This run uses the ASAP7 PDK with modified .lib files. The gates' delay, capacitance and power values were changed, so the results differ from those of the original ASAP7. The other PDK files (.lef, .gds, wire RC) are unchanged.

## config.mk

```make
export PLATFORM = asap7
export DESIGN_NAME = hazard_ctrl_flow
export DESIGN_NICKNAME = d
export VERILOG_FILES = /design/src/rtl/hazard_ctrl_flow_pkg.sv /design/src/rtl/cf_inst_classify.sv /design/src/rtl/hazard_ctrl_flow.sv
export SDC_FILE = /design/constraint.sdc
export NUM_CORES = 1
export LEC_CHECK = 0
export BUFFER_PORTS_ARGS = -buffer_cell BUFx4_ASAP7_75t_R
export CORE_AREA = 1.5 1.5 6.4 6.6
export CORNER = WC
export DETAILED_ROUTE_END_ITERATION = 8
export DIE_AREA = 0 0 7.9 8.1
export GPL_TIMING_DRIVEN = 0
export PLACE_DENSITY = 0.74
export SYNTH_ARGS = -nofsm -noshare
export SYNTH_HDL_FRONTEND = slang
export SYNTH_SLANG_ARGS = --single-unit
export WC_NLDM_LIB_FILES = /design/modified/asap7sc7p5t_AO_RVT_SS_nldm_211120.lib /design/modified/asap7sc7p5t_INVBUF_RVT_SS_nldm_220122.lib /design/modified/asap7sc7p5t_OA_RVT_SS_nldm_211120.lib /design/modified/asap7sc7p5t_SIMPLE_RVT_SS_nldm_211120.lib /design/modified/asap7sc7p5t_SEQ_RVT_SS_nldm_220123.lib
```

## constraint.sdc

```tcl
# times in ps, capacitances in fF
create_clock -name clk -period 300 [get_ports clk]
set_clock_uncertainty 20 [all_clocks]
set_input_delay 60 -clock clk [delete_from_list [all_inputs] [get_ports clk]]
set_output_delay 60 -clock clk [all_outputs]
set_load 10 [all_outputs]
```

## src/rtl/hazard_ctrl_flow_pkg.sv

```systemverilog
// Shared encodings for the control-flow hazard unit and its classifier.
//   OPC_*      : RISC-V major opcodes (inst[6:0]) that redirect the PC
//   cf_class_e : control-flow class of the decode-stage instruction
//   hz_state_e : hazard FSM states
package hazard_ctrl_flow_pkg;

  localparam logic [6:0] OPC_BRANCH = 7'b1100011;
  localparam logic [6:0] OPC_JAL    = 7'b1101111;
  localparam logic [6:0] OPC_JALR   = 7'b1100111;

  typedef enum logic [1:0] {
    CF_NONE = 2'b00,
    CF_BR   = 2'b01,
    CF_JAL  = 2'b10,
    CF_JALR = 2'b11
  } cf_class_e;

  typedef enum logic [1:0] {
    HZ_IDLE    = 2'b00,
    HZ_STALL   = 2'b01,
    HZ_RELEASE = 2'b10
  } hz_state_e;

endpackage

```

## src/rtl/cf_inst_classify.sv

```systemverilog
// Combinational control-flow classifier.
//   inst_i       : instruction word (only the major opcode is decoded)
//   inst_valid_i : 0 = bubble, forces CF_NONE
//   class_o      : CF_NONE / CF_BR / CF_JAL / CF_JALR
module cf_inst_classify
  import hazard_ctrl_flow_pkg::*;
(
  input  logic [31:0] inst_i,
  input  logic        inst_valid_i,
  output cf_class_e   class_o
);

  // Fields above the opcode play no part in classification.
  logic unused_inst_hi;
  assign unused_inst_hi = ^inst_i[31:7];

  always_comb begin
    class_o = CF_NONE;
    if (inst_valid_i) begin
      case (inst_i[6:0])
        OPC_BRANCH: class_o = CF_BR;
        OPC_JAL:    class_o = CF_JAL;
        OPC_JALR:   class_o = CF_JALR;
        default:    class_o = CF_NONE;
      endcase
    end
  end

endmodule

```

## src/rtl/hazard_ctrl_flow.sv

```systemverilog
// Control-flow hazard unit: holds PC and IF/ID for a per-class number of
// cycles after a branch/jal/jalr reaches decode, pulses flush_if after a
// taken resolution from EX, and optionally ends a branch stall early on a
// not-taken resolution.
//   clk, rst           : clock, asynchronous active-high reset
//   inst, inst_valid   : decode-stage instruction and its valid flag
//   ex_resolve/ex_taken: EX resolution of the pending control-flow inst
//   pipeline_stop_jump : stall to PC and IF/ID enables
//   flush_if           : one-cycle squash of IF/ID
//   active_class       : class being stalled (00 when not stalling)
//   stall_remaining    : stall cycles left after the current one
module hazard_ctrl_flow
  import hazard_ctrl_flow_pkg::*;
#(
  parameter int BR_STALL      = 2,
  parameter int JAL_STALL     = 2,
  parameter int JALR_STALL    = 2,
  parameter int CNT_W         = 3,
  parameter bit EARLY_RELEASE = 1'b1
) (
  input  logic             clk,
  input  logic             rst,
  input  logic [31:0]      inst,
  input  logic             inst_valid,
  input  logic             ex_resolve,
  input  logic             ex_taken,
  output logic             pipeline_stop_jump,
  output logic             flush_if,
  output logic [1:0]       active_class,
  output logic [CNT_W-1:0] stall_remaining
);

  if (CNT_W < 1 || BR_STALL > (1 << CNT_W) || JAL_STALL > (1 << CNT_W) ||
      JALR_STALL > (1 << CNT_W) || BR_STALL < 0 || JAL_STALL < 0 ||
      JALR_STALL < 0) begin : g_bad_params
    $error("hazard_ctrl_flow: illegal stall/counter parameters");
  end

  // Stall lengths may equal 2**CNT_W, so they need one extra bit.
  localparam logic [CNT_W:0] BR_N   = (CNT_W+1)'(BR_STALL);
  localparam logic [CNT_W:0] JAL_N  = (CNT_W+1)'(JAL_STALL);
  localparam logic [CNT_W:0] JALR_N = (CNT_W+1)'(JALR_STALL);
  localparam logic [CNT_W:0] ONE_N  = (CNT_W+1)'(1);

  cf_class_e        cls_w;
  logic [CNT_W:0]   n_w;
  logic [CNT_W:0]   n_m1_w;

  hz_state_e        state_q, state_d;
  logic [CNT_W-1:0] cnt_q, cnt_d;
  cf_class_e        cls_q, cls_d;
  logic             resd_q, resd_d;   // a resolve was already seen this stall
  logic             flush_q, flush_d;
  logic             first_res;
  logic             early;

  cf_inst_classify u_classify (
    .inst_i       (inst),
    .inst_valid_i (inst_valid),
    .class_o      (cls_w)
  );

  always_comb begin
    n_w = '0;
    case (cls_w)
      CF_BR:   n_w = BR_N;
      CF_JAL:  n_w = JAL_N;
      CF_JALR: n_w = JALR_N;
      default: n_w = '0;
    endcase
  end

  assign n_m1_w = n_w - ONE_N;

  always_comb begin
    state_d   = state_q;
    cnt_d     = cnt_q;
    cls_d     = cls_q;
    resd_d    = resd_q;
    flush_d   = 1'b0;
    first_res = 1'b0;
    early     = 1'b0;
    case (state_q)
      HZ_IDLE: begin
        if (cls_w != CF_NONE && n_w != '0) begin
          state_d = HZ_STALL;
          cnt_d   = n_m1_w[CNT_W-1:0];
          cls_d   = cls_w;
          resd_d  = 1'b0;
        end
      end
      HZ_STALL: begin
        first_res = ex_resolve && !resd_q;
        if (ex_resolve) resd_d = 1'b1;
        flush_d = first_res && ex_taken;
        early   = first_res && !ex_taken && EARLY_RELEASE && (cls_q == CF_BR);
        if (cnt_q == '0 || early) begin
          state_d = HZ_RELEASE;
          cnt_d   = '0;
        end else begin
          cnt_d = cnt_q - CNT_W'(1);
        end
      end
      HZ_RELEASE: begin
        // Stalled instruction is still in decode: no detection here.
        state_d = HZ_IDLE;
        cls_d   = CF_NONE;
      end
      default: begin
        state_d = HZ_IDLE;
        cnt_d   = '0;
        cls_d   = CF_NONE;
      end
    endcase
  end

  always_ff @(posedge clk or posedge rst) begin
    if (rst) begin
      state_q <= HZ_IDLE;
      cnt_q   <= '0;
      cls_q   <= CF_NONE;
      resd_q  <= 1'b0;
      flush_q <= 1'b0;
    end else begin
      state_q <= state_d;
      cnt_q   <= cnt_d;
      cls_q   <= cls_d;
      resd_q  <= resd_d;
      flush_q <= flush_d;
    end
  end

  // Outputs decode flops only.
  assign pipeline_stop_jump = (state_q == HZ_STALL);
  assign active_class       = (state_q == HZ_STALL) ? cls_q : CF_NONE;
  assign stall_remaining    = (state_q == HZ_STALL) ? cnt_q : '0;
  assign flush_if           = flush_q;

endmodule

```

## asap7_excerpts/config.mk

```make
# From asap7/config.mk (excerpt)
# The design's config.mk overrides what is set with ?=.
export DONT_USE_CELLS          = *x1p*_ASAP7* *xp*_ASAP7*
export DONT_USE_CELLS          += SDF* ICG*
export PLACE_DENSITY ?= 0.60
export MIN_ROUTING_LAYER       ?= M2
export MIN_CLK_ROUTING_LAYER   ?= M4
export MAX_ROUTING_LAYER       ?= M7
```

## asap7_excerpts/tech.lef

```lef
# From asap7/lef/asap7_tech_1x_201209.lef (excerpt)
LAYER M1
  TYPE ROUTING ;
  DIRECTION VERTICAL ;
  PITCH 0.036 ;
  WIDTH 0.018 ;
END M1
LAYER M2
  TYPE ROUTING ;
  DIRECTION HORIZONTAL ;
  WIDTH 0.018 ;
  PITCH 0.045 0.036 ;
END M2
LAYER M3
  TYPE ROUTING ;
  DIRECTION VERTICAL ;
  PITCH 0.036 ;
  WIDTH 0.018 ;
END M3
LAYER M4
  TYPE ROUTING ;
  DIRECTION HORIZONTAL ;
  PITCH 0.048 ;
  WIDTH 0.024 ;
END M4
LAYER M5
  TYPE ROUTING ;
  DIRECTION VERTICAL ;
  PITCH 0.048 ;
  WIDTH 0.024 ;
END M5
LAYER M6
  TYPE ROUTING ;
  DIRECTION HORIZONTAL ;
  PITCH 0.064 ;
  WIDTH 0.032 ;
END M6
LAYER M7
  TYPE ROUTING ;
  DIRECTION VERTICAL ;
  PITCH 0.064 ;
  WIDTH 0.032 ;
  TYPE ROUTING ;
  DIRECTION VERTICAL ;
END M7
# From asap7/lef/asap7sc7p5t_28_R_1x_220121a.lef (excerpt)
SITE asap7sc7p5t
  CLASS CORE ;
  SIZE 0.054 BY 0.270 ;
END asap7sc7p5t
```

## asap7_excerpts/setRC.tcl

```tcl
# From asap7/setRC.tcl (excerpt)
# kohm/um and fF/um, for estimates until the routed wires are extracted.
set_layer_rc -layer M2 -resistance 4.62311E-02 -capacitance 1.84542E-01
set_layer_rc -layer M3 -resistance 3.63251E-02 -capacitance 1.53955E-01
set_layer_rc -layer M4 -resistance 2.03083E-02 -capacitance 1.89434E-01
set_layer_rc -layer M5 -resistance 1.93005E-02 -capacitance 1.71593E-01
set_layer_rc -layer M6 -resistance 1.18619E-02 -capacitance 1.76146E-01
set_layer_rc -layer M7 -resistance 1.25311E-02 -capacitance 1.47030E-01
set_wire_rc -signal -resistance 3.23151E-02 -capacitance 1.73323E-01
set_wire_rc -clock -resistance 5.13971E-02 -capacitance 1.44549E-01
```

## asap7_excerpts/modified/cells.lib

```liberty
/* Modified .lib (not the original ASAP7 values) */
/* Excerpt of the modified library that the flow read. Cells: for some kinds of gate, the type with
   the most total area after synthesis of run 1. It also covers part of the worst setup path after
   synthesis of run 1. Delay tables are given for some arcs of that path, cut to the rows and
   columns near its slews and loads. The other tables are samples, cut to their first index points.
   Units and nominal conditions, the same in each file, are given once. Everything else is left out.
   */
/* /design/modified/asap7sc7p5t_AO_RVT_SS_nldm_211120.lib (modified) */
library (asap7sc7p5t_AO_RVT_SS_nldm_211120) {
  delay_model : table_lookup;
  capacitive_load_unit (1,ff);
  leakage_power_unit : "1pW";
  time_unit : "1ps";
  voltage_unit : "1V";
  nom_voltage : 0.63;
  lu_table_template (delay_template_7x7_x1) {
    variable_1 : input_net_transition;
    variable_2 : total_output_net_capacitance;
  }
  cell (AO31x2_ASAP7_75t_R) {
    area : 0.23328;
    leakage_power () {
      value : 2485.54;
    }
    pin (Y) {
      direction : output;
      function : "(A1 * A2 * A3) + (B)";
      timing () {
        related_pin : "A1";
        timing_sense : positive_unate;
        timing_type : combinational;
        cell_rise (delay_template_7x7_x1) {
          index_1 ("5, 10, 20");
          index_2 ("1.44, 2.88");
          values ( \
            "22.3894, 26.7299", \
            "23.3693, 27.7069", \
            "25.6797, 29.9952" \
          );
        }
      }
    }
    pin (A1) {
      direction : input;
      capacitance : 1.04535;
    }
    pin (A2) {
      direction : input;
      capacitance : 0.971255;
    }
    pin (A3) {
      direction : input;
      capacitance : 0.96174;
    }
    pin (B) {
      direction : input;
      capacitance : 0.876404;
    }
  }
}
/* /design/modified/asap7sc7p5t_INVBUF_RVT_SS_nldm_220122.lib (modified) */
library (asap7sc7p5t_INVBUF_RVT_SS_nldm_211120) {
  lu_table_template (delay_template_7x7_x1) {
    variable_1 : input_net_transition;
    variable_2 : total_output_net_capacitance;
  }
  power_lut_template (power_template_7x7_x1) {
    variable_1 : input_transition_time;
    variable_2 : total_output_net_capacitance;
  }
  cell (BUFx2_ASAP7_75t_R) {
    area : 0.0729;
    leakage_power () {
      value : 2225.36;
    }
    pin (Y) {
      direction : output;
      function : "A";
    }
    pin (A) {
      direction : input;
      capacitance : 0.400135;
    }
  }
  cell (BUFx6f_ASAP7_75t_R) {
    area : 0.1458;
    pin (Y) {
      direction : output;
      function : "A";
      timing () {
        related_pin : "A";
        timing_sense : positive_unate;
        timing_type : combinational;
        cell_fall (delay_template_7x7_x1) {
          index_1 ("10, 20, 40");
          index_2 ("2.88, 5.76");
          values ( \
            "14.6886, 16.613", \
            "16.7088, 18.6716", \
            "20.6995, 22.6758" \
          );
        }
      }
    }
    pin (A) {
      direction : input;
      capacitance : 0.8842;
    }
  }
  cell (INVx1_ASAP7_75t_R) {
    area : 0.04374;
    leakage_power () {
      value : 537.44;
    }
    pin (Y) {
      direction : output;
      function : "!A";
      internal_power () {
        related_pin : "A";
        rise_power (power_template_7x7_x1) {
          index_1 ("5, 10, 20");
          index_2 ("0.72, 1.44");
          values ( \
            "0.114095, 0.115857", \
            "0.110834, 0.113344", \
            "0.107097, 0.108832" \
          );
        }
      }
    }
    pin (A) {
      direction : input;
      capacitance : 0.416712;
    }
  }
  cell (INVx4_ASAP7_75t_R) {
    area : 0.08748;
    pin (Y) {
      direction : output;
      function : "!A";
      timing () {
        related_pin : "A";
        timing_sense : negative_unate;
        timing_type : combinational;
        cell_rise (delay_template_7x7_x1) {
          index_1 ("5, 10");
          index_2 ("2.88, 5.76");
          values ( \
            "8.83606, 13.38", \
            "10.5626, 15.0144" \
          );
        }
      }
    }
    pin (A) {
      direction : input;
      capacitance : 1.56308;
    }
  }
}
/* /design/modified/asap7sc7p5t_OA_RVT_SS_nldm_211120.lib (modified) */
library (asap7sc7p5t_OA_RVT_SS_nldm_211120) {
  lu_table_template (delay_template_7x7_x1) {
    variable_1 : input_net_transition;
    variable_2 : total_output_net_capacitance;
  }
  cell (OA21x2_ASAP7_75t_R) {
    area : 0.10206;
    leakage_power () {
      value : 1771.93;
    }
    pin (Y) {
      direction : output;
      function : "(A1 * B) + (A2 * B)";
      timing () {
        related_pin : "A1";
        timing_sense : positive_unate;
        timing_type : combinational;
        cell_rise (delay_template_7x7_x1) {
          index_1 ("5, 10");
          index_2 ("1.44, 2.88, 5.76");
          values ( \
            "21.4401, 25.5596, 32.7499", \
            "22.5272, 26.6524, 33.845" \
          );
        }
      }
    }
    pin (A1) {
      direction : input;
      capacitance : 0.425794;
    }
    pin (A2) {
      direction : input;
      capacitance : 0.450627;
    }
    pin (B) {
      direction : input;
      capacitance : 0.441235;
    }
  }
}
/* /design/modified/asap7sc7p5t_SIMPLE_RVT_SS_nldm_211120.lib (modified) */
library (asap7sc7p5t_SIMPLE_RVT_SS_nldm_211120) {
  lu_table_template (delay_template_7x7_x1) {
    variable_1 : input_net_transition;
    variable_2 : total_output_net_capacitance;
  }
  power_lut_template (power_template_7x7_x1) {
    variable_1 : input_transition_time;
    variable_2 : total_output_net_capacitance;
  }
  cell (AND3x1_ASAP7_75t_R) {
    area : 0.08748;
    leakage_power () {
      value : 1266.55;
    }
    pin (Y) {
      direction : output;
      function : "(A * B * C)";
      internal_power () {
        related_pin : "C";
        rise_power (power_template_7x7_x1) {
          index_1 ("5, 10");
          index_2 ("0.72, 1.44");
          values ( \
            "0.0533089, 0.0552899", \
            "0.0520366, 0.0539736" \
          );
        }
      }
    }
    pin (A) {
      direction : input;
      capacitance : 0.526721;
    }
    pin (B) {
      direction : input;
      capacitance : 0.490688;
    }
    pin (C) {
      direction : input;
      capacitance : 0.489929;
    }
  }
  cell (AND4x1_ASAP7_75t_R) {
    area : 0.10206;
    pin (Y) {
      direction : output;
      function : "(A * B * C * D)";
      timing () {
        related_pin : "D";
        timing_sense : positive_unate;
        timing_type : combinational;
        cell_rise (delay_template_7x7_x1) {
          index_1 ("80, 160, 320");
          index_2 ("0.72, 1.44, 2.88");
          values ( \
            "42.4955, 47.659, 56.2467", \
            "49.0001, 54.2663, 63.1377", \
            "58.6834, 64.4058, 73.6147" \
          );
        }
      }
    }
    pin (A) {
      direction : input;
      capacitance : 0.530939;
    }
    pin (B) {
      direction : input;
      capacitance : 0.490503;
    }
    pin (C) {
      direction : input;
      capacitance : 0.487017;
    }
    pin (D) {
      direction : input;
      capacitance : 0.505422;
    }
  }
  cell (NAND2x2_ASAP7_75t_R) {
    area : 0.1458;
    pin (Y) {
      direction : output;
      function : "(!A) + (!B)";
      timing () {
        related_pin : "B";
        timing_sense : negative_unate;
        timing_type : combinational;
        cell_fall (delay_template_7x7_x1) {
          index_1 ("20, 40, 80");
          index_2 ("2.88, 5.76");
          values ( \
            "14.1739, 19.3601", \
            "18.5179, 24.9022", \
            "24.1363, 32.8703" \
          );
        }
      }
    }
    pin (A) {
      direction : input;
      capacitance : 1.3255;
    }
    pin (B) {
      direction : input;
      capacitance : 1.4141;
    }
  }
  cell (NAND3x1_ASAP7_75t_R) {
    area : 0.16038;
    leakage_power () {
      value : 964.76;
    }
    pin (Y) {
      direction : output;
      function : "(!A) + (!B) + (!C)";
    }
    pin (A) {
      direction : input;
      capacitance : 0.891922;
    }
    pin (B) {
      direction : input;
      capacitance : 0.866621;
    }
    pin (C) {
      direction : input;
      capacitance : 0.828267;
    }
  }
  cell (NOR2x1_ASAP7_75t_R) {
    area : 0.08748;
    leakage_power () {
      value : 1677.14;
    }
    pin (Y) {
      direction : output;
      function : "(!A * !B)";
      timing () {
        related_pin : "A";
        timing_sense : negative_unate;
        timing_type : combinational;
        cell_rise (delay_template_7x7_x1) {
          index_1 ("5, 10");
          index_2 ("0.72, 1.44");
          values ( \
            "11.0163, 14.6899", \
            "12.3057, 16.0065" \
          );
        }
      }
    }
    pin (A) {
      direction : input;
      capacitance : 0.846185;
    }
    pin (B) {
      direction : input;
      capacitance : 0.860089;
    }
  }
  cell (OR5x1_ASAP7_75t_R) {
    area : 0.11664;
    leakage_power () {
      value : 1161.04;
    }
    pin (Y) {
      direction : output;
      function : "(A) + (B) + (C) + (D) + (E)";
      timing () {
        related_pin : "A";
        timing_sense : positive_unate;
        timing_type : combinational;
        cell_rise (delay_template_7x7_x1) {
          index_1 ("5, 10, 20");
          index_2 ("0.72, 1.44");
          values ( \
            "23.0315, 27.9708", \
            "24.7749, 29.7188", \
            "28.4425, 33.3619" \
          );
        }
      }
    }
    pin (A) {
      direction : input;
      capacitance : 0.396108;
    }
    pin (B) {
      direction : input;
      capacitance : 0.356486;
    }
    pin (C) {
      direction : input;
      capacitance : 0.355219;
    }
    pin (D) {
      direction : input;
      capacitance : 0.356269;
    }
    pin (E) {
      direction : input;
      capacitance : 0.386769;
    }
  }
  cell (TIEHIx1_ASAP7_75t_R) {
    area : 0.04374;
    leakage_power () {
      value : 1.38808;
    }
    pin (H) {
      direction : output;
      function : "1";
    }
  }
}
/* /design/modified/asap7sc7p5t_SEQ_RVT_SS_nldm_220123.lib (modified) */
library (asap7sc7p5t_SEQ_RVT_SS_nldm_220123) {
  lu_table_template (delay_template_7x7) {
    variable_1 : input_net_transition;
    variable_2 : total_output_net_capacitance;
  }
  power_lut_template (passive_power_template_7x1) {
    variable_1 : input_transition_time;
  }
  cell (DFFASRHQNx1_ASAP7_75t_R) {
    area : 0.37908;
    leakage_power () {
      value : 4765.22;
    }
    pin (QN) {
      direction : output;
      function : "IQN";
      timing () {
        related_pin : "CLK";
        timing_sense : non_unate;
        timing_type : rising_edge;
        cell_fall (delay_template_7x7) {
          index_1 ("5, 10");
          index_2 ("0.72, 1.44");
          values ( \
            "78.7384, 87.9044", \
            "80.5339, 89.7206" \
          );
        }
      }
    }
    pin (CLK) {
      direction : input;
      capacitance : 0.312467;
      internal_power () {
        when : "(!D * !RESETN * !SETN * !QN)";
        rise_power (passive_power_template_7x1) {
          index_1 ("5, 10");
          values ( \
            "0.18255, 0.181199" \
          );
        }
      }
    }
    pin (D) {
      direction : input;
      capacitance : 0.380024;
    }
    pin (RESETN) {
      direction : input;
      capacitance : 0.506898;
    }
    pin (SETN) {
      direction : input;
      capacitance : 0.739015;
    }
    ff (IQN,IQNN) {
      clear : "!SETN";
      clocked_on : "CLK";
      next_state : "!D";
      preset : "!RESETN";
    }
  }
}
```

(results with the modified .lib)
After elaboration in Yosys (flattened, before gate mapping)
Cells that the tools add are included.
{"block": "classes", "bitwise": 2, "eq_ne": 12, "n_reduce_logical": 18, "n_addsub": 2, "mux": 17}
{"operator": "7-bit equality test (second input constant)", "count": 3}
{"operator": "2-bit two-way mux", "count": 6}
{"operator": "3-bit two-way mux", "count": 3}
{"operator": "3-bit one-hot mux with 3 select lines", "count": 1}
{"operator": "2-bit one-hot mux with 2 select lines", "count": 2}
{"operator": "2-bit by 1-bit equality test with 1-bit output (second input constant)", "count": 3}
{"operator": "2-bit equality test (second input constant)", "count": 3}
{"operator": "2-bit one-hot mux with 3 select lines", "count": 1}
{"operator": "2-bit AND reduction", "count": 3}
{"operator": "3-bit by 1-bit subtractor with 3-bit output (second input constant)", "count": 2}
{"operator": "1-bit logical AND", "count": 5}
{"operator": "2-bit inequality test (second input constant)", "count": 2}
{"operator": "2-bit nonzero test", "count": 2}
{"operator": "4-bit nonzero test", "count": 1}
{"operator": "3-bit zero test", "count": 1}
{"operator": "1-bit two-way mux", "count": 3}
{"operator": "3-bit AND reduction", "count": 1}
{"operator": "3-bit OR reduction", "count": 1}
{"operator": "1-bit zero test", "count": 2}
{"operator": "2-bit zero test", "count": 1}
{"operator": "2-bit by 1-bit inequality test with 1-bit output (second input constant)", "count": 1}
{"operator": "1-bit NOT", "count": 2}
{"operator": "1-bit one-hot mux with 2 select lines", "count": 1}
{"operator": "1-bit logical OR", "count": 1}
{"block": "word_totals", "reg_bits": 9, "wordCells": 56, "in_bits": 37, "output_inout_bits": 7}

Depth between registers and ports, before layout
Gate-level depths: netlist of run 1.
{"block": "depth", "depth_word": 10, "ltp_mapped": 6, "mapped_depth_nobuf": 5}

By module
From an unflattened synthesis of run 1, not the netlist that was laid out.
{"block": "unflattened", "hier_cells": 57, "area_unflattened_um2": 8.121}
{"mod": "hazard_ctrl_flow", "instances": 1, "cells_per_inst": 52, "area_per_inst_um2": 7.684, "seq_area_each_um2": 3.412}
{"mod": "cf_inst_classify", "instances": 1, "cells_per_inst": 5, "area_per_inst_um2": 0.437, "seq_area_each_um2": 0.000}

Worst setup path before layout of run 1
No wires, ideal clock.
{"block": "synth_path", "path_type": "flip-flop to flip-flop", "startpoint": "register state_q[0]", "endpoint": "register flush_q (netlist: flush_if)", "arrival_ps": 259.6, "required_time_ps": 245.9, "synth_period_minus_slack_ps": 313.7, "setup_time_ps": 34.1, "slack_ps": -13.7, "n_path_buf": 1, "stages_incl_launch_ff": 6, "cell_sequence": "DFFASRHQNx1 > BUFx6f > INVx4 > NAND2x2 > INVx1 > AND4x1"}
{"block": "synth_via", "elab_chain_cells": 2}
{"item": "start, declared", "line_no": "hazard_ctrl_flow.sv:49", "text": "hz_state_e state_q, state_d;"}
{"item": "start signal, assigned", "line_no": "hazard_ctrl_flow.sv:125", "text": "state_q <= state_d;"}
{"item": "2-bit by 1-bit equality test with 1-bit output"}
{"item": "via pipeline_stop_jump", "line_no": "hazard_ctrl_flow.sv:27", "text": "output logic pipeline_stop_jump,"}
{"item": "1-bit two-way mux", "line_no": "hazard_ctrl_flow.sv:83", "text": "case (state_q)"}
{"item": "via flush_d", "line_no": "hazard_ctrl_flow.sv:53", "text": "logic flush_q, flush_d;"}
{"item": "end signal, assigned", "line_no": "hazard_ctrl_flow.sv:129", "text": "flush_q <= flush_d;"}
{"item": "end, declared", "line_no": "hazard_ctrl_flow.sv:53"}
The timed path passes the listed nets, and every way through them passes these cells.
A chain may end at the register's enable or synchronous reset.

Final worst setup path of run 1
{"block": "layout_path", "startpoint": "register state_q[0]", "endpoint": "output active_class[1]"}
{"block": "layout_via", "elab_chain_cells": 2}
{"item": "2-bit by 1-bit equality test with 1-bit output", "line_no": "hazard_ctrl_flow.sv:135", "text": "assign active_class = (state_q == HZ_STALL) ? cls_q : CF_NONE;"}
{"item": "2-bit two-way mux", "line_no": "hazard_ctrl_flow.sv:135"}
{"item": "end, declared", "line_no": "hazard_ctrl_flow.sv:29", "text": "output logic [1:0] active_class,"}
Every way passes these cells.

Use of the excerpt's cells after synthesis of run 1
{"cell_type": "DFFASRHQNx1", "count": 9, "area_um2": 3.412}
{"cell_type": "AND3x1", "count": 7, "area_um2": 0.612}
{"cell_type": "INVx1", "count": 11, "area_um2": 0.481}
{"cell_type": "AO31x2", "count": 2, "area_um2": 0.467}
{"cell_type": "NAND3x1", "count": 2, "area_um2": 0.321}
{"cell_type": "AND4x1", "count": 3, "area_um2": 0.306}
{"cell_type": "OA21x2", "count": 3, "area_um2": 0.306}
{"cell_type": "NOR2x1", "count": 3, "area_um2": 0.262}
{"cell_type": "OR5x1", "count": 2, "area_um2": 0.233}
{"cell_type": "BUFx2", "count": 2, "area_um2": 0.146}
{"cell_type": "BUFx6f", "count": 1, "area_um2": 0.146}
{"cell_type": "NAND2x2", "count": 1, "area_um2": 0.146}
{"cell_type": "INVx4", "count": 1, "area_um2": 0.087}
{"cell_type": "TIEHIx1", "count": 1, "area_um2": 0.044}
{"cell_type": "types not in the excerpt (10)", "count": 16, "area_um2": 1.822}
{"cell_type": "total", "count": 64, "area_um2": 8.792}

Slew, load and delay along the worst setup path after synthesis of run 1
No wires, ideal clock.
{"block": "synth_launch", "path_type": "flip-flop to flip-flop", "launch_clock_arrival_ps": 0.0}
{"cell_type": "DFFASRHQNx1", "pins": "CLK -> QN", "edges": "rise -> fall", "in_slew_ps": 0.0, "fanout": 1, "load_fF": 0.88, "arc_delay_ps": 79.0, "out_arrival_ps": 79.0}
{"cell_type": "BUFx6f", "pins": "A -> Y", "edges": "fall -> fall", "in_slew_ps": 36.5, "fanout": 6, "load_fF": 4.92, "arc_delay_ps": 21.4, "out_arrival_ps": 100.4}
{"cell_type": "INVx4", "pins": "A -> Y", "edges": "fall -> rise", "in_slew_ps": 9.4, "fanout": 7, "load_fF": 5.51, "arc_delay_ps": 14.4, "out_arrival_ps": 114.8}
{"cell_type": "NAND2x2", "pins": "B -> Y", "edges": "rise -> fall", "in_slew_ps": 21.3, "fanout": 8, "load_fF": 5.25, "arc_delay_ps": 18.8, "out_arrival_ps": 133.6}
{"cell_type": "INVx1", "pins": "A -> Y", "edges": "fall -> rise", "in_slew_ps": 24.8, "fanout": 3, "load_fF": 11.19, "arc_delay_ps": 80.0, "out_arrival_ps": 213.6}
{"cell_type": "AND4x1", "pins": "D -> Y", "edges": "rise -> rise", "in_slew_ps": 153.5, "fanout": 1, "load_fF": 0.38, "arc_delay_ps": 46.0, "out_arrival_ps": 259.6}
{"block": "synth_path_end", "arrival_ps": 259.6, "required_time_ps": 245.9, "slack_ps": -13.7}

(results with the modified .lib)
==> results of run 1 <==
## report_power, final
| group | switching (uW) | leakage (uW) | internal [uW] |
|---|---|---|---|
| combinational | 18.7 | 0.136 | 14.7 |
| clock | 7.52 | 0.00445 | 6.95 |
| sequential | 3.13 | 0.0220 | 25.0 |
| total | 29.4 | 0.163 | 46.6 |
## layout by cell type (no fill, tap or decap)
master / n
AND2x2_ASAP7_75t_R: 2
AND2x4_ASAP7_75t_R: 1
AND3x1_ASAP7_75t_R: 7
AND4x1_ASAP7_75t_R: 3
AO31x2_ASAP7_75t_R: 2
AO32x1_ASAP7_75t_R: 1
AOI211x1_ASAP7_75t_R: 1
AOI21x1_ASAP7_75t_R: 3
AOI22x1_ASAP7_75t_R: 1
BUFx2_ASAP7_75t_R: 6
BUFx3_ASAP7_75t_R: 5
BUFx4_ASAP7_75t_R: 17
BUFx4f_ASAP7_75t_R: 1
BUFx6f_ASAP7_75t_R: 1
DFFASRHQNx1_ASAP7_75t_R: 9
INVx1_ASAP7_75t_R: 10
INVx2_ASAP7_75t_R: 1
INVx5_ASAP7_75t_R: 1
NAND2x1_ASAP7_75t_R: 3
NAND2x2_ASAP7_75t_R: 1
NAND3x1_ASAP7_75t_R: 2
NOR2x1_ASAP7_75t_R: 3
NOR3x1_ASAP7_75t_R: 1
OA21x2_ASAP7_75t_R: 3
OR2x2_ASAP7_75t_R: 1
OR4x1_ASAP7_75t_R: 2
OR5x1_ASAP7_75t_R: 2
TIEHIx1_ASAP7_75t_R: 9
## flip-flops by register name, summed over array words and instances (netlist names)
register  cells
cls_q         2
state_q       2
resd_q        1
flush_if      1
cnt_q         3
## worst min path at each step
| stage | start | end | cells after the start |
|---|---|---|---|
| after floorplan | rst | cls_q[0] | 1 |
| after global placement | resd_q | resd_q | 1 |
| after detailed placement | ex_resolve | flush_if | 2 |
| after CTS | ex_resolve | flush_if | 2 |
| after global routing | ex_taken | flush_if | 2 |
| final | rst | flush_if | 2 |
## per-stage QoR
step	cell area [um^2]	total power, uW	setup TNS, ps	hold slack (ps)
CTS	12.8	76.3	0	26.2
detailed placement	12.0	57.6	-1.71	60.6
finish	12.8	76.2	0	26.0
global placement	12.0	57.1	-1.61	60.0
global route	12.8	80.1	0	25.1
floorplan	9.16	51.3	0	32.1
## kinds of logic (layout without fill, tap and decap cells)
logic type             after synthesis  after routing
buffers and inverters               15             42
other                                1              9
DFF                                  9              9
and+or+nand+nor                     28             28
AOI/OAI and AO/OA                   11             11
## timing repair
item	CTS	global route
gates resized for setup	0	2
pin swaps	1	0
endpoints found under the setup margin	5	4
setup buffers	5	0
## layer usage
| metal | global-route usage | vias to the layer above |
|---|---|---|
| M7 | 0 | - |
| M6 | 0 | 0 |
| M5 | 0.0141 | 0 |
| M4 | 0.0267 | 8 |
| M3 | 0.0682 | 34 |
| M2 | 0.0727 | 361 |
| M1 | - | 279 |
## cell type report
cell class / instances / share of cell area
plain buffers: 3 / 0.0228
repair buffers: 23 / 0.179
flip-flops and latches: 9 / 0.267
tie cells: 9 / 0.0308
clock buffers: 4 / 0.0228
inverters: 12 / 0.0467
multi-input cells: 39 / 0.350
well taps: 36 / 0.0820
## worst max-delay path, stage by stage (launching register included)
cell,delay (ps)
DFFASRHQNx1_ASAP7_75t_R,85
BUFx6f_ASAP7_75t_R,22
INVx5_ASAP7_75t_R,14
AND3x1_ASAP7_75t_R,29
BUFx4_ASAP7_75t_R,29
==> results.toml, run 1 <==
[status]
status = "complete, no violations"

[power]
p_per_area_mw_per_mm2 = 5950
static-leakage-power_uw = 0.163
peakVddDrop_uv = 3190

[logic_synthesis]
syn_inst = 64
yosys_warnings = 1
post_synth_main_area_contributors = "DFFASRHQNx1_ASAP7_75t_R 39%, AND3x1_ASAP7_75t_R 7.0%, INVx1_ASAP7_75t_R 5.5%"
compound_cell_area_share_of_the_yosys_netlist = 0.177
flip_flop_cell_with_the_highest_count_after_synthesis = "DFFASRHQNx1_ASAP7_75t_R"
yosys.cell_types.count = 24
synth-seq-area-share = 0.388
post-synth-top-area-cell = "DFFASRHQNx1_ASAP7_75t_R"
synthXorXnorAreaFrac = 0
mappedNetlistArea_um2 = 8.79
synth-async-reset-ratio = 1.00
main_combinational_cell_family_by_area_after_synthesis = "simple AND/OR/NAND/NOR gates"
yosysTopAreaCellShare = 0.388
ys_seq_elements = 9
synth_top_cells_by_count = "11 x INVx1_ASAP7_75t_R, 9 x DFFASRHQNx1_ASAP7_75t_R, 7 x AND3x1_ASAP7_75t_R"
synth.most_common_cell = "INVx1_ASAP7_75t_R"
post_synth_fa_ha_maj_area_fraction = 0
post_synth_and_or_nand_nor_area_fraction = 0.332
synth.avg_cell_area_um2 = 0.137

[global_route]
gr-usage-all-layers = 0.0367
grt_start_max_net_pins = 10
grt_pass1_vias = 703
grt_overflow = 0
grt_first_pass_wirelength_um = 298

[clock_tree]
root_buffer = "BUFx2_ASAP7_75t_R"
worstSkewPairLatency_ps = 30
clk_pin_slew_worst_paths_ps = 14
cts_hold_buffers = 0
cts_sinks = 9
cts_inserted_buffers = 3
clockBufferDepth = 2
cts_tree = "done"
htreeDepth = 1

[timing]
transition_time_at_the_pin_with_the_least_slew_margin_ps = 84.0
period_share = 0.967
drv_slew = 0
timing.final.ws_setup_ps = 9.83
count_of_endpoints_failing_setup_in_the_final_report = 0
grt_setup_unrepaired = "false"
timing.final.hold_violations = 0
relSlewSlack = 0.737
final_period_demand_of_the_worst_path_ps = 290
achievable-frequency_mhz = 3450

[die]
die_width_um = 7.90
die_height_um = 8.10
start_util = 0.372
die_area_um2 = 64.0
fp-row-count = 18
pin_count = 44
core_box_area_um2 = 23.6

[setup_path]
cp.arrival_ps = 210
setup.worst_path.end = "active_class[1]"
worstSetupPathType = "reg -> out"
r2r_slack_ps = 11
timing.critical_path.to_type = "primary output"
critical_path.reg2reg.endpoint = "cnt_q[1]"
crit_path_max_fanout = 7
ff2ff_path_depth = 4
critPathLaunch = "state_q[0]"
critPathRequiredTime_ps = 220
timing.rr.start = "cls_q[0]"
critPathLaunchType = "flop"

[drt]
first_iter_violations = 17
wl_m2_um = 63
routed.top_layer = "M5"
drc = 0
m3_wirelength_um = 83
via_per_inst = 5.05
drt_pass1_iterations = 2
antenna_violating_nets_post_route = 0
detailroute.via_count = 682
wl_m4_um = 21
wl_um = 174
detail_route.wl_per_cell_um = 1.29

[worst_hold_path]
worst_hold_path_type = "in -> async"

[finish]
area.growth.synth_to_final_pct = 45.6
final_cells = 135
final_layout_size_suffix_gt1_frac = 0.424
nets = 137
regArea_um2 = 3.41
antenna_cells_inserted = 0
utilization = 0.542
layout.filler_cells = 129
multiInputGateArea_um2 = 4.48

[place]
place.gp.congestion = 0.478
port_buffers = 18
numPlacedInstances = 126
place_worst_setup_slack_ps = -1.71
dpl.hpwl_um = 148

[run]
drv_cap = 0
Note: power is estimated with default switching activity, not from simulation.
==> run 2, diff against run 1 <==
--- a/config.mk
+++ b/config.mk
@@ -5,13 +5,14 @@
 export SDC_FILE = /design/constraint.sdc
 export NUM_CORES = 1
 export LEC_CHECK = 0
+export ABC_AREA = 1
 export BUFFER_PORTS_ARGS = -buffer_cell BUFx4_ASAP7_75t_R
-export CORE_AREA = 1.5 1.5 6.4 6.6
+export CORE_AREA = 1.5 1.5 6.6 6.8
 export CORNER = WC
 export DETAILED_ROUTE_END_ITERATION = 8
-export DIE_AREA = 0 0 7.9 8.1
+export DIE_AREA = 0 0 8.1 8.3
 export GPL_TIMING_DRIVEN = 0
-export PLACE_DENSITY = 0.74
+export PLACE_DENSITY = 0.73
 export SYNTH_ARGS = -nofsm -noshare
 export SYNTH_HDL_FRONTEND = slang
 export SYNTH_SLANG_ARGS = --single-unit
(results with the modified .lib)
==> results.toml, run 2 <==
[finish]
largest_reg_flops = 3
layout.cells.most_common = "BUFx4_ASAP7_75t_R"
area.growth.synth_to_final_pct = 40.9
final_cells = 147
nets = 147
largest_registers = "cnt_q x3, cls_q x2, state_q x2"
antenna_cells_inserted = 0
utilization = 0.530
most-common-layout-cells = "16 x BUFx4_ASAP7_75t_R, 11 x INVx1_ASAP7_75t_R, 10 x NAND2x1_ASAP7_75t_R, 10 x OAI21x1_ASAP7_75t_R"
final_layout_size_suffix_gt1_frac = 0.413
top_register = "cnt_q"

[logic_synthesis]
syn_inst = 76
synth-async-reset-ratio = 1.00
post-synth-top-area-cell = "DFFASRHQNx1_ASAP7_75t_R"
yosys.cell_types.count = 23
flip_flop_cell_with_the_highest_count_after_synthesis = "DFFASRHQNx1_ASAP7_75t_R"
yosys_warnings = 1
ys_seq_elements = 9
synth-seq-area-share = 0.348
post_synth_main_area_contributors = "DFFASRHQNx1_ASAP7_75t_R 35%, OAI21x1_ASAP7_75t_R 12%, NAND2x1_ASAP7_75t_R 8.9%"
synth.most_common_cell = "INVx1_ASAP7_75t_R"
synth_top_cells_by_count = "12 x INVx1_ASAP7_75t_R, 10 x NAND2x1_ASAP7_75t_R, 10 x OAI21x1_ASAP7_75t_R"
yosysTopAreaCellShare = 0.348
synth.avg_cell_area_um2 = 0.129
mappedNetlistArea_um2 = 9.80

[run]
drv_cap = 0

[status]
status = "complete, no violations"

[clock_tree]
cts_tree = "done"
cts_sinks = 9
clockBufferDepth = 2
clk_pin_slew_worst_paths_ps = 14
cts_inserted_buffers = 3
worstSkewPairLatency_ps = 30
htreeDepth = 1
root_buffer = "BUFx2_ASAP7_75t_R"

[drt]
via_per_inst = 4.52
antenna_violating_nets_post_route = 0
drc = 0
first_iter_violations = 1
drt_pass1_iterations = 2
wl_um = 167
detailroute.via_count = 664
detail_route.wl_per_cell_um = 1.14

[timing]
timing.final.ws_setup_ps = 8.45
grt_setup_unrepaired = "false"
drv_slew = 0
count_of_endpoints_failing_setup_in_the_final_report = 0
final_period_demand_of_the_worst_path_ps = 292
timing.setup.tns_ps = 0
transition_time_at_the_pin_with_the_least_slew_margin_ps = 90.0
achievable-frequency_mhz = 3430
finalHoldWorstSlack_ps = 26.5
timing.final.hold_violations = 0
period_share = 0.972
relSlewSlack = 0.719

[power]
p_per_area_mw_per_mm2 = 6490
peakVddDrop_uv = 2970
static-leakage-power_uw = 0.189

[die]
fp-row-count = 19
pin_count = 44
start_util = 0.376
die_area_um2 = 67.2
die_height_um = 8.30
core_box_area_um2 = 26.0
die_width_um = 8.10

[place]
place.gp.congestion = 0.465
dpl.hpwl_um = 146
numPlacedInstances = 140
port_buffers = 18
place_worst_setup_slack_ps = 13.4

[global_route]
grt_first_pass_wirelength_um = 296
grt_pass1_vias = 705
grt_start_max_net_pins = 10
gr-usage-all-layers = 0.0349
grt_overflow = 0

[setup_path]
timing.rr.start = "state_q[0]"
cp.arrival_ps = 212
ff2ff_path_depth = 7
r2r_slack_ps = 20
critical_path.reg2reg.endpoint = "cnt_q[1]"
worstSetupPathType = "reg -> out"
critPathRequiredTime_ps = 220
critPathLaunchType = "flop"
crit_path_max_fanout = 7
timing.critical_path.to_type = "primary output"

[worst_hold_path]
worst_hold_path_type = "in -> reg"
hold_start = "ex_taken"
hold_path_depth = 2
holdPathEnd = "flush_if"
==> run 2: changes by cell type after synthesis, sizes merged, moves of 3 or more <==
cell   previous run  this run
AND4              3         0
INV              12        15
NAND2             4        12
OAI21             0        10
==> run 2: power breakdown <==
part	total [uW]	switching, uW	internal, uW
logic	44.7	24.3	20.3
registers	30.1	3.45	26.6
clock network	14.9	7.91	6.96
total	89.7	35.6	53.9
==> run 2: area by class of cell <==
| class | instances | area [um^2] |
|---|---|---|
| multi-input cells | 47 | 5.00 |
| well taps | 38 | 1.11 |
| clock buffers | 4 | 0.292 |
| flip-flops and latches | 9 | 3.41 |
| fillers | 157 | 12.2 |
| repair buffers | 21 | 2.19 |
| tie cells | 9 | 0.394 |
| plain buffers | 4 | 0.554 |
| inverters | 15 | 0.860 |
==> run 2: repair_timing <==
action / CTS / global route
resized for setup: 6 / 3
hold buffers: 0 / 0
setup buffers: 2 / 1
endpoints found under the setup margin: 5 / 3
gates cloned: 0 / 0
==> run 2: critical path: stages (launching register included) <==
cell and delay, ps:
DFFASRHQNx1_ASAP7_75t_R 87, BUFx6f_ASAP7_75t_R 21, INVx6_ASAP7_75t_R 11, AND3x1_ASAP7_75t_R 27
BUFx2_ASAP7_75t_R 17, BUFx6f_ASAP7_75t_R 18
==> run 2: through the flow <==
step	power (uW)	cell area [um^2]
CTS	89.7	13.7
detailed placement	71.4	13.1
global placement	70.7	13.1
finish	89.7	13.8
global route	94.7	13.8
floorplan	64.6	10.1
==> run 2: how the worst max path moves through the flow <==
| stage | endpoint | cells after the start | from |
|---|---|---|---|
| after floorplan | cnt_q[1] | 7 | state_q[1] |
| after global placement | stall_remaining[0] | 4 | cnt_q[0] |
| after detailed placement | stall_remaining[0] | 4 | cnt_q[0] |
| after CTS | stall_remaining[1] | 5 | state_q[0] |
| after global routing | stall_remaining[0] | 5 | state_q[0] |
| final | stall_remaining[1] | 5 | state_q[0] |
==> run 2: logic make-up after synthesis <==
kind of cell	after synthesis	share of synthesized area
compound gates	14	0.162
xor+xnor	1	0.0164
buf+inv	19	0.137
flops	9	0.348
other cells	1	0.00446
simple gates	32	0.332
==> run 2: per-layer routing <==
metal  wire [um]  GRT usage  part of all wire  vias to the layer above
M2            58     0.0639              0.35                      340
M4            18     0.0168              0.11                        9
M1             -          -                 -                      287
M3            79     0.0662              0.47                       28
M6             0          0                 0                        0
M5            11     0.0256             0.066                        0
M7             0          0                 0                        -
==> run 3, diff against run 2 <==
--- a/config.mk
+++ b/config.mk
@@ -9,6 +9,7 @@
 export BUFFER_PORTS_ARGS = -buffer_cell BUFx4_ASAP7_75t_R
 export CORE_AREA = 1.5 1.5 6.6 6.8
 export CORNER = WC
+export CTS_BUF_LIST = BUFx4_ASAP7_75t_R BUFx8_ASAP7_75t_R BUFx16f_ASAP7_75t_R
 export DETAILED_ROUTE_END_ITERATION = 8
 export DIE_AREA = 0 0 8.1 8.3
 export GPL_TIMING_DRIVEN = 0
(results with the modified .lib)
==> results.toml, run 3 (synthesized netlist as in run 2, its figures left out) <==
[clock_tree]
worstSkewPairLatency_ps = 36
root_buffer = "BUFx4_ASAP7_75t_R"
cts_sinks = 9
htreeDepth = 1
cts_tree = "done"
clk_pin_slew_worst_paths_ps = 11
cts_inserted_buffers = 3
cts_hold_buffers = 0
clockBufferDepth = 2

[finish]
layout.filler_cells = 154
regArea_um2 = 3.41
largest_reg_flops = 3
antenna_cells_inserted = 0
multiInputGateArea_um2 = 5.00
top_register = "cnt_q"
nets = 149
layout.cells.most_common = "BUFx4_ASAP7_75t_R"
largest_registers = "cnt_q x3, cls_q x2, state_q x2"
area.growth.synth_to_final_pct = 44.6
final_layout_size_suffix_gt1_frac = 0.441
most-common-layout-cells = "20 x BUFx4_ASAP7_75t_R, 10 x NAND2x1_ASAP7_75t_R, 10 x OAI21x1_ASAP7_75t_R"

[setup_path]
ff2ff_path_depth = 7
timing.critical_path.to_type = "primary output"
worstSetupPathType = "reg -> out"
crit_path_max_fanout = 7
cp.arrival_ps = 214
critPathRequiredTime_ps = 220
critPathLaunchType = "flop"

[power]
p_per_area_mw_per_mm2 = 6820
static-leakage-power_uw = 0.204
peakVddDrop_uv = 3220
p_total_uw = 96.6

[timing]
relSlewSlack = 0.725
period_share = 0.982
drv_slew = 0
timing.final.ws_setup_ps = 5.53
count_of_endpoints_failing_setup_in_the_final_report = 0
final_period_demand_of_the_worst_path_ps = 294
grt_setup_unrepaired = "false"
achievable-frequency_mhz = 3400
transition_time_at_the_pin_with_the_least_slew_margin_ps = 88.1
timing.setup.tns_ps = 0
finalHoldWorstSlack_ps = 20.8
timing.final.hold_violations = 0

[drt]
drt_pass1_iterations = 2
drc = 0
detail_route.wl_per_cell_um = 1.15
via_per_inst = 4.61
first_iter_violations = 3
antenna_violating_nets_post_route = 0
detailroute.via_count = 687
wl_um = 171

[status]
status = "complete, no violations"

[global_route]
grt_start_max_net_pins = 10
m4_usage = 0.0162
grt_first_pass_wirelength_um = 299
globalRoutem3Util = 0.0671
grt_overflow = 0
grt_pass1_vias = 713
gr-usage-all-layers = 0.0353
globalRoutem2Util = 0.0655
grt_peak_use_layer = "M3"

[place]
port_buffers = 18
place.gp.congestion = 0.465
place_worst_setup_slack_ps = 13.4
dpl.hpwl_um = 146

[die]
core_box_area_um2 = 26.0
start_util = 0.376
fp-row-count = 19
die_area_um2 = 67.2
die_height_um = 8.30
pin_count = 44
die_width_um = 8.10

[worst_hold_path]
worst_hold_path_type = "in -> reg"
hold_path_depth = 2

[run]
drv_cap = 0
-- run 3: through the flow --
| step | std cells | util | area (um^2) |
|---|---|---|---|
| 2_1_floorplan | 84 | - | 10.1 |
| 3_3_place_gp | 140 | 0.503 | 13.1 |
| 3_5_place_dp | 140 | 0.503 | 13.1 |
| 4_1_cts | 147 | 0.534 | 13.9 |
| 5_1_grt | 149 | 0.544 | 14.2 |
| 6_report | 149 | 0.544 | 14.2 |
-- run 3: power by group --
group	switching, uW	internal (uW)	total (uW)
registers	3.82	26.6	30.5
logic	24.7	21.1	45.9
clock network	7.95	12.3	20.3
-- run 3: worst max-delay path: stages, from the launching register on --
cell and delay, ps:
DFFASRHQNx1_ASAP7_75t_R 86, BUFx6f_ASAP7_75t_R 21, INVx8_ASAP7_75t_R 9, AND3x1_ASAP7_75t_R 26
BUFx2_ASAP7_75t_R 17, BUFx6f_ASAP7_75t_R 18
-- run 3: per-layer routing --
metal	wire length, um	share of wire	vias to the layer above
M1	-	-	291
M4	16	0.094	8
M6	0	0	0
M5	10	0.058	0
M7	0	0	-
M3	83	0.49	29
M2	61	0.36	359
-- run 3: worst paths after layout --
path | startpoint | to | slack (ps)
setup / recovery | state_q[0] | stall_remaining[1] | 6
hold / removal | ex_taken | flush_if | 21
setup reg to reg | state_q[0] | cnt_q[1] | 18
hold reg to reg | cnt_q[2] | cnt_q[2] | 52
max in group asynchronous | rst | cnt_q[0] | 220
min in group asynchronous | rst | flush_if | 22
-- run 3: area by class of cell --
type                       count  share of cell area
multi-input combinational     47               0.353
inverter                      15              0.0648
tap                           38              0.0782
tie                            9              0.0278
buffer                         4              0.0401
clock buffer                   4              0.0288
sequential                     9               0.241
timing repair buffer          23               0.167
-- run 3: what timing repair did --
action                     CTS  global route
setup buffers                3             2
setup endpoints to repair    5             3
gates resized for setup      8             5
